==> src/rtl/uart_tx_arbiter.sv <==
// rtl/uart_tx_arbiter.sv - round-robin byte scheduler in front of a shared UART transmitter
module uart_tx_arbiter #(
  parameter int NUM_REQ       = 4,
  parameter int BAUD_DIV      = 16,
  parameter int TIMEOUT_BAUDS = 16
) (
  input  logic                       clock,
  input  logic                       reset,
  input  logic [NUM_REQ-1:0]         req,
  input  logic [8*NUM_REQ-1:0]       req_data,
  input  logic [NUM_REQ-1:0]         req_mask,
  output logic [NUM_REQ-1:0]         ack,
  output logic                       timeout_err,
  output logic                       tx_baud,
  output logic                       tx_start,
  output logic [7:0]                 tx_data,
  input  logic                       tx_done,
  output logic                       busy,
  output logic [$clog2(NUM_REQ)-1:0] grant_id,
  output logic [15:0]                frame_count
);

  localparam int IDW = $clog2(NUM_REQ);
  localparam int BW  = $clog2(BAUD_DIV);
  localparam int WW  = $clog2(TIMEOUT_BAUDS + 1);

  localparam logic [1:0] S_IDLE = 2'd0;
  localparam logic [1:0] S_SEND = 2'd1;
  localparam logic [1:0] S_DONE = 2'd2;

  logic [1:0]         state;
  logic [BW-1:0]      baud_cnt;
  logic [WW-1:0]      wdog;
  logic [IDW-1:0]     last;
  logic [NUM_REQ-1:0] elig;
  logic               found;
  logic [IDW-1:0]     win;
  logic [IDW-1:0]     cand;
  logic [7:0]         win_data;

  // Baud generator runs regardless of arbitration state.
  always_ff @(posedge clock) begin
    if (reset || baud_cnt == BW'(BAUD_DIV - 1))
      baud_cnt <= '0;
    else
      baud_cnt <= baud_cnt + 1'b1;
  end

  assign tx_baud = (baud_cnt == BW'(BAUD_DIV - 1));
  assign busy    = (state != S_IDLE);

  // Search starts just after the last successful winner.
  always_comb begin
    elig     = req & ~req_mask;
    found    = 1'b0;
    win      = '0;
    cand     = '0;
    win_data = '0;
    for (int k = 1; k <= NUM_REQ; k++) begin
      cand = IDW'((int'(last) + k) % NUM_REQ);
      if (!found && elig[cand]) begin
        found = 1'b1;
        win   = cand;
      end
    end
    for (int i = 0; i < NUM_REQ; i++) begin
      if (IDW'(i) == win)
        win_data = req_data[8*i +: 8];
    end
  end

  always_ff @(posedge clock) begin
    if (reset) begin
      state       <= S_IDLE;
      ack         <= '0;
      timeout_err <= 1'b0;
      tx_start    <= 1'b0;
      tx_data     <= '0;
      grant_id    <= '0;
      frame_count <= '0;
      wdog        <= '0;
      last        <= IDW'(NUM_REQ - 1);
    end else begin
      ack         <= '0;
      timeout_err <= 1'b0;
      case (state)
        S_IDLE: begin
          wdog <= '0;
          if (found) begin
            grant_id <= win;
            tx_data  <= win_data;
            tx_start <= 1'b1;
            state    <= S_SEND;
          end
        end
        S_SEND: begin
          // Completion wins over a watchdog expiry in the same cycle.
          if (tx_done) begin
            tx_start    <= 1'b0;
            ack         <= NUM_REQ'(1) << grant_id;
            frame_count <= frame_count + 16'd1;
            last        <= grant_id;
            state       <= S_DONE;
          end else if (tx_baud) begin
            if (wdog == WW'(TIMEOUT_BAUDS - 1)) begin
              tx_start    <= 1'b0;
              timeout_err <= 1'b1;
              state       <= S_DONE;
            end else begin
              wdog <= wdog + 1'b1;
            end
          end
        end
        S_DONE:  state <= S_IDLE;
        default: state <= S_IDLE;
      endcase
    end
  end

endmodule

==> config.mk <==
export PLATFORM = ihp-sg13g2
export DESIGN_NAME = uart_tx_arbiter
export DESIGN_NICKNAME = d
export VERILOG_FILES = /design/src/rtl/uart_tx_arbiter.sv
export SDC_FILE = /design/constraint.sdc
export NUM_CORES = 1
export LEC_CHECK = 0
export BUFFER_PORTS_ARGS = -buffer_cell sg13g2_buf_4
export CAP_MARGIN = 20
export CORE_MARGIN = 25
export CORE_UTILIZATION = 50
export DETAILED_ROUTE_END_ITERATION = 10
export PLACE_DENSITY_LB_ADDON = 0.3
export SYNTH_ARGS = -nofsm -noshare
export SYNTH_HDL_FRONTEND = slang
export SYNTH_SLANG_ARGS = --single-unit
==> constraint.sdc <==
create_clock -name clock -period 1.4 [get_ports clock]
set_input_delay 0.07 -clock clock [delete_from_list [all_inputs] [get_ports clock]]
set_output_delay 0.07 -clock clock [all_outputs]
set_load 0.02 [all_outputs]
==> results of run 1 <==
[worst paths after layout]
path,startpoint,endpoint,cells past startpoint
hold reg to reg,wdog[4]$_SDFFE_PP0P_,wdog[4]$_SDFFE_PP0P_,2
hold / removal,req_data[13],tx_data[5]$_SDFFE_PP0P_,3
setup reg to reg,last[0]$_SDFFE_PP1P_,tx_data[2]$_SDFFE_PP0P_,7
setup / recovery,tx_done,frame_count[10]$_SDFFE_PP0P_,8
[cell type report]
type	count	area (µm²)
Inverter	13	70.8
Clock buffer	9	131
Clock inverter	3	16.3
Timing Repair Buffer	97	1300
Multi-Input combinational cell	184	1880
Tie cell	45	327
Sequential cell	45	2200
Fill cell	424	2430
[cell usage in the layout (no fill, tap or decap), types with 2 or more instances in the layout]
cell,instances
dfrbpq_1,45
and2_1,2
and3_1,2
nor4_2,2
xor2_1,12
buf_4,85
inv_1,16
nor3_1,4
dlygate4sd3_1,3
nand3_1,6
nor2b_2,2
a22oi_1,4
tiehi,45
xnor2_1,10
nor2b_1,3
nand2b_1,5
a221oi_1,11
mux2_1,2
a21oi_1,10
nand3b_1,9
nand2_1,25
nor2_1,34
nand4_1,5
buf_1,16
o21ai_1,23
nor4_1,7
[cells by family after synthesis]
group,count (synthesis),synth area share
other,1,0.00169
xor gates and xnor gates,22,0.0742
buffers and inverters,25,0.0485
AOI/OAI and AO/OA,50,0.123
muxes,2,0.00843
DFF,45,0.512
and+or+nand+nor,110,0.232
[metrics by stage]
stage	worst slack, ns	instance area [µm²]	cells	hold WS (ns)	util
after floorplan	0.225	4620	299	0.130	-
after global placement	0.192	5740	381	0.227	0.686
after detailed placement	0.131	5740	381	0.228	0.686
after CTS	0.163	5900	394	0.00748	0.706
after global routing	0.0332	5930	396	0.00695	0.710
final	0.139	5930	396	0.0173	0.710
[power breakdown]
part           total, mW  internal [mW]  switching, mW
clock              0.524          0.243          0.281
combinational      0.426          0.201          0.225
sequential          1.85           1.81         0.0372
[layer usage]
layer	vias to the layer above	track usage
Metal2	903	0.180
Metal3	34	0.100
Metal5	-	0
Metal1	1155	-
Metal4	0	0
[synthesized netlist by cell type]
master,instances
inv_1,13
nand3b_1,9
nor2_2,1
o21ai_1,23
nand4_1,5
tiehi,1
a21oi_2,1
xnor2_1,10
nor2_1,34
and3_1,2
nand2_1,25
a21o_1,1
a22oi_1,4
nor3_1,4
a221oi_1,11
nor2b_2,2
buf_8,3
buf_2,1
nor3_2,1
and2_1,2
xor2_1,12
or3_1,1
nor4_2,2
buf_1,8
nor4_1,7
dfrbpq_1,45
nor2b_1,3
mux2_1,2
or2_1,1
nand2b_1,5
a21oi_1,10
nand3_1,6
[flip-flops by register name, summed over array words and instances (netlist names)]
register and cells:
wdog 5, ack 4, baud_cnt 4, grant_id 2
timeout_err 1, tx_data 8, last 2, frame_count 16
state 2, tx_start 1
[timing repair]
| item | CTS | global route |
|---|---|---|
| hold endpoints to repair | 1 | 2 |
| setup buffers | 0 | 0 |
| hold buffers | 1 | 2 |
[critical path: cells and delay by family]
kind / cells / cell delay (ns)
buffers and inverters: 2 / 0.46
AND/OR/NAND/NOR: 5 / 0.74
XOR/XNOR: 1 / 0.09
==> results.ini, run 1 <==
[power_and_ir_drop]
ir_worst_vdd_uv = 4120
power_mw = 2.80
power_density_nw_per_um2 = 472
leakagePower_nw = 186

[floorplan]
fp-row-count = 24
die-area_um2 = 20400
tap_cells = 0
pin_count = 77
dieHeight_um = 143
start_util = 0.515
core_area_um2 = 8360
fp.dieW_um = 143

[setup_path]
critical_path.max_stage_delay_ns = 0.35
crit_arrival_ns = 1.37
worstPathMaxFanout = 6
start_kind = input pin
end_kind = register
regToRegSetupSlack_ns = 0.16
worst_ep_required_time_ns = 1.51
crit_chain = dlygate4sd3_1 > buf_4 > nand3b_1 > nor4_2 > nor2b_2 > and3_1 > xnor2_1 > nor2_1
worst-setup-path-type = input pin to register
slowest_stage = dlygate4sd3_1

[sta]
fin_worst_skew_ns = 0.00342
rsz0062_at_grt = no
finalSetupTns_ns = 0
fmax_ghz = 0.793
fin_crit_sh = 0.901
setup_viol = 0
drv_fanout = 0
final_hold_viol_count = 0
fin_crit_ns = 1.26
max_slew_margin = 0.900
worstMarginPinSlew_ns = 0.251
slew_violations = 0

[status]
status = completed

[clock_network]
numCtsBuffers = 9
insertion_delay_ns = 0.22
ctsResizeCount = 0
cts.sinks = 45
cts-root-buf = buf_4
clock_path_buffers = 2
clk_pin_slew_ns = 0.05
htreeDepth = 3
cts_tree = done

[grt]
track_usage = 0.0677
antenna_found_initial = 0
grt_pass1_wl_mm = 15.0
grt_max_degree = 9
grt_pass1_vias = 2264
gr-total-overflow = 0

[synthesis]
synth_top_area_share = 0.512
yosysTopAreaCell = dfrbpq_1
ys_types = 32
ys_seq_elements = 45
ys.warnings.count = 1
synthCells = 255
synth.area.top_cells = dfrbpq_1, nor2_1, o21ai_1
syn_area_um2 = 4300
seq_area_frac_synth = 0.512
avgSynthCellArea_um2 = 16.9

[route]
drt_iter0_markers = 138
metal3_length_mm = 3.91
remaining_drc_errors = 0
wl_metal2_mm = 5.52
dr.pass1.iters = 4
wl_mm = 9.58
route.metal4.wl_um = 141
drtAntennaViolNets = 0
wire_per_inst_um = 24.2
vias = 2092
dr.max_layer_used = Metal4
avgViaCountPerCell = 5.28

[final_layout]
nNetsFinal = 438
area_delta_synth_final_pct = 37.9
drive_gt1_frac = 0.237
diodes = 0

[place]
gp_congestion = 0.539
numPortBuffers = 76
hpwlAfterDp_mm = 7.96

[hold_path]
worst_hold_path_type = input pin to register

[job]
drv_cap = 0

(Power assumes the default switching activity.)
==> run 2, diff against run 1 <==
--- a/config.mk
+++ b/config.mk
@@ -11,6 +11,7 @@
 export CORE_UTILIZATION = 50
 export DETAILED_ROUTE_END_ITERATION = 10
 export PLACE_DENSITY_LB_ADDON = 0.3
+export SKIP_CTS_REPAIR_TIMING = 1
 export SYNTH_ARGS = -nofsm -noshare
 export SYNTH_HDL_FRONTEND = slang
 export SYNTH_SLANG_ARGS = --single-unit
==> constraint.sdc (replaced) <==
create_clock -name clock -period 1.25 [get_ports clock]
set_input_delay 0.0625 -clock clock [delete_from_list [all_inputs] [get_ports clock]]
set_output_delay 0.0625 -clock clock [all_outputs]
set_load 0.02 [all_outputs]
==> results.ini, run 2 (same netlist as run 1, synthesis figures left out) <==
[grt]
grt_pass1_wl_mm = 14.9
grt_pass1_vias = 2188
gr-total-overflow = 0
antenna_found_initial = 0
track_usage = 0.0679
grt_max_degree = 9

[floorplan]
tap_cells = 0
start_util = 0.515
fp-row-count = 24
dieHeight_um = 143
die-area_um2 = 20400
fp.dieW_um = 143
core_area_um2 = 8360
pin_count = 77

[sta]
final_hold_viol_count = 0
fin_crit_sh = 0.943
hold_ws_ns = 0.0135
slew_violations = 0
fmax_ghz = 0.848
finalSetupTns_ns = 0
max_slew_margin = 0.904
worstMarginPinSlew_ns = 0.240
drv_fanout = 0
setup_viol = 0
setup_ws_ns = 0.0707
fin_crit_ns = 1.18
fin_worst_skew_ns = 0.00424

[clock_network]
clock_path_buffers = 2
htreeDepth = 3
numCtsBuffers = 9
cts-root-buf = buf_4
insertion_delay_ns = 0.23
clk_pin_slew_ns = 0.05
cts.sinks = 45
cts_tree = done

[power_and_ir_drop]
ir_worst_vdd_uv = 2630
leakagePower_nw = 179
power_mw = 3.17
power_density_nw_per_um2 = 521

[setup_path]
worstPathMaxFanout = 5
path_buf_inv = 2
critical_path.max_stage_delay_ns = 0.19
regToRegSetupSlack_ns = 0.07
path_delay_family = compound AO/OA/AOI/OAI gates
r2r_cells = 7
worst_ep_required_time_ns = 1.34
slowest_stage = dfrbpq_1
worst-setup-path-type = register to register
end_kind = register
path_common_cell = a221oi_1
crit_chain = inv_1 > a221oi_1 > a21o_1 > and2_2 > buf_2 > a21oi_1 > a221oi_1
crit_arrival_ns = 1.27
r2r-end = tx_data[2]$_SDFFE_PP0P_
reg2reg_from = last[0]$_SDFFE_PP1P_
start_kind = register

[route]
remaining_drc_errors = 0
drtAntennaViolNets = 0
dr.pass1.iters = 4
avgViaCountPerCell = 5.19
vias = 2133
wire_per_inst_um = 23.7
drt_iter0_markers = 182
wl_mm = 9.74

[hold_path]
holdPathEnd = tx_data[1]$_SDFFE_PP0P_
worstHoldPathCells = 3
worst_hold_path_type = input pin to register
min_from = req_data[9]

[status]
status = completed

[final_layout]
final_common_cell = buf_4
finalInstanceArea_um2 = 6070
top_register = frame_count
final_cell_mix = buf_4, tiehi, dfrbpq_1, nor2_1
area_delta_synth_final_pct = 41.1
largest_register_ffs = 16
final_cell_count_no_fill = 411
utilization = 0.727
top_regs = frame_count (16), tx_data (8), wdog (5)
nNetsFinal = 453
drive_gt1_frac = 0.246
diodes = 0

[place]
dp.cells = 389
place_ws_ns = -0.00821
hpwlAfterDp_mm = 8.01
dpl_cell_area_um2 = 5800
numPortBuffers = 76
gp_congestion = 0.538

[job]
drv_cap = 0

-- run 2: area by class of cell --
type / count / area (µm²)
timing repair buffer: 112 / 1440
tie: 45 / 327
inverter: 13 / 70.8
clock buffer: 9 / 131
multi-input combinational: 184 / 1890
fill: 412 / 2290
sequential: 45 / 2210
clock inverter: 3 / 16.3
-- run 2: worst max path at each step --
stage                                 from                            to  slack (ns)  cells after the start
6_report              last[0]$_SDFFE_PP1P_       tx_data[2]$_SDFFE_PP0P_        0.07                      7
3_3_place_gp                   req_mask[2]       tx_data[6]$_SDFFE_PP0P_        0.07                      8
5_1_grt             baud_cnt[1]$_SDFF_PP0_          wdog[1]$_SDFFE_PP0P_       -0.01                      7
4_1_cts               last[0]$_SDFFE_PP1P_       tx_data[2]$_SDFFE_PP0P_        0.01                      7
2_1_floorplan  frame_count[0]$_SDFFE_PP0P_  frame_count[14]$_SDFFE_PP0P_        0.08                      6
3_5_place_dp                   req_mask[2]       tx_data[6]$_SDFFE_PP0P_      -0.008                      8
-- run 2: routing by layer --
layer / global-route usage / routed length (µm) / share of wire
Metal2: 0.188 / 5840 / 0.60
Metal3: 0.0946 / 3720 / 0.38
Metal4: 0.000696 / 172 / 0.018
Metal5: 0 / 0 / 0
-- run 2: worst register-to-register path, stage by stage, from the launching register on --
cell and delay [ns]:
dfrbpq_1 0.19, inv_1 0.07, a221oi_1 0.15, a21o_1 0.13, and2_2 0.14, buf_2 0.12
a21oi_1 0.07, a221oi_1 0.17
-- run 2: power by group --
part | total (mW) | switching [mW] | internal [mW]
Combinational | 0.508 | 0.263 | 0.245
Sequential | 2.07 | 0.0357 | 2.03
Clock | 0.588 | 0.316 | 0.272
Total | 3.17 | 0.615 | 2.55
==> run 3, diff against run 2 <==
==> constraint.sdc (replaced) <==
create_clock -name clock -period 1.25 [get_ports clock]
set_input_delay 0 -clock clock [delete_from_list [all_inputs] [get_ports clock]]
set_output_delay 0 -clock clock [all_outputs]
set_load 0.02 [all_outputs]
==> results.ini, run 3 (same netlist as run 1, synthesis figures left out) <==
[status]
status = finished with violations
failed_checks = hold timing

[route]
vias = 2371
metal3_length_mm = 4.02
wl_metal2_mm = 6.24
route.metal4.wl_um = 371
avgViaCountPerCell = 5.54
drt_iter0_markers = 190
drtAntennaViolNets = 0
dr.pass1.iters = 4
remaining_drc_errors = 0
dr.max_layer_used = Metal4
wire_per_inst_um = 24.9
wl_mm = 10.6

[setup_path]
path_common_cell = a221oi_1
start_kind = register
worst_ep_required_time_ns = 1.33
end_kind = register
worstPathMaxFanout = 7
worst-setup-path-type = register to register
crit_chain = inv_4 > a221oi_1 > a21o_1 > and2_2 > buf_8 > o21ai_1 > a221oi_1
crit_arrival_ns = 1.30
slowest_stage = dfrbpq_2
critical_path.max_stage_delay_ns = 0.21

[sta]
setup_viol = 0
final_hold_viol_count = 1
fin_worst_skew_ns = 0.00475
drv_fanout = 0
fin_crit_ns = 1.22
fin_crit_sh = 0.974
fmax_ghz = 0.822
rsz0062_at_grt = yes
worstMarginPinSlew_ns = 0.244
finalSetupTns_ns = 0
slew_violations = 0
hold_ws_ns = -0.0112
max_slew_margin = 0.903

[floorplan]
core_area_um2 = 8360
die-area_um2 = 20400
pin_count = 77
fp.dieW_um = 143
tap_cells = 0
dieHeight_um = 143
fp-row-count = 24
start_util = 0.515

[grt]
grt_pass1_vias = 2268
track_usage = 0.0698
grt_pass1_wl_mm = 15.3
gr-total-overflow = 0
grt_max_degree = 9
antenna_found_initial = 0

[place]
numPortBuffers = 76
gp_congestion = 0.543
dpl_cell_area_um2 = 5780
hpwlAfterDp_mm = 8.00

[clock_network]
cts-root-buf = buf_4
insertion_delay_ns = 0.23
cts_tree = done
numCtsBuffers = 9
clk_pin_slew_ns = 0.05
htreeDepth = 3
clock_path_buffers = 2
cts.sinks = 45

[power_and_ir_drop]
p_int_mw = 2.59
combinationalPowerShare = 0.177
power_density_nw_per_um2 = 508
p_seq_frac = 0.640
leakagePower_nw = 176
switching_share = 0.201
ir_worst_vdd_uv = 5050
p_clk_frac = 0.184
p_switching_mw = 0.650

[final_layout]
final_common_cell = buf_4
area_delta_synth_final_pct = 48.1
final_cell_mix = buf_4, tiehi, dfrbpq_1, nor2_1, buf_1
top_register = frame_count
top_regs = frame_count (16), tx_data (8), wdog (5)
drive_gt1_frac = 0.252
nNetsFinal = 470
largest_register_ffs = 16
finalInstanceArea_um2 = 6380
diodes = 0

[job]
drv_cap = 0

[hold_path]
worst_hold_path_type = input pin to register

run 3: changes by cell type in the layout (fill, tap and decap cells not counted), moves of 2 or more:
cell	change
dfrbpq_2	+3
buf_1	+2
dfrbpq_1	-3
buf_8	+2
dlygate4sd3_1	+14
run 3: critical path: cells and delay by family (launching register included):
| family | cells | cell delay (ns) |
|---|---|---|
| compound gates | 4 | 0.56 |
| flops | 1 | 0.21 |
| simple gates | 1 | 0.17 |
| buf+inv | 2 | 0.13 |
run 3: through the flow:
step,power [mW],setup slack (ns),cells,util
after floorplan,2.36,0.0752,299,-
after global placement,2.57,0.0869,386,0.692
after detailed placement,2.58,-0.0293,386,0.692
after CTS,3.17,-0.0583,398,0.709
after global routing,3.36,-0.0288,428,0.763
final,3.24,0.0331,428,0.763
run 3: power by group through the flow:
| stage | clock (mW) | sequential, mW | combinational (mW) |
|---|---|---|---|
| 2_1_floorplan | 0 | 2.12 | 0.238 |
| 3_3_place_gp | 0 | 2.09 | 0.475 |
| 3_5_place_dp | 0 | 2.09 | 0.487 |
| 4_1_cts | 0.610 | 2.07 | 0.491 |
| 5_1_grt | 0.661 | 2.08 | 0.620 |
| 6_report | 0.595 | 2.07 | 0.573 |
run 3: path summary, 6_finish.rpt:
check,cells past startpoint,from,endpoint,slack [ns]
setup reg to reg,7,last[0]$_SDFFE_PP1P_,tx_data[7]$_SDFFE_PP0P_,0.03
hold / removal,3,req_data[4],tx_data[4]$_SDFFE_PP0P_,-0.01
setup / recovery,7,last[0]$_SDFFE_PP1P_,tx_data[7]$_SDFFE_PP0P_,0.03
hold reg to reg,1,baud_cnt[0]$_SDFF_PP0_,baud_cnt[0]$_SDFF_PP0_,0.32
run 3: layout make-up:
class	count	area, µm²
clock buffer	9	131
tie	45	327
clock inverter	3	16.3
sequential	45	2210
inverter	13	76.2
fill	350	1980
multi-input combinational	184	1890
timing repair buffer	129	1720
run 3: routing by layer:
layer	GRT usage	vias up
Metal1	-	1224
Metal2	0.193	1078
Metal3	0.0943	69
Metal4	0.00395	0
Metal5	0	-
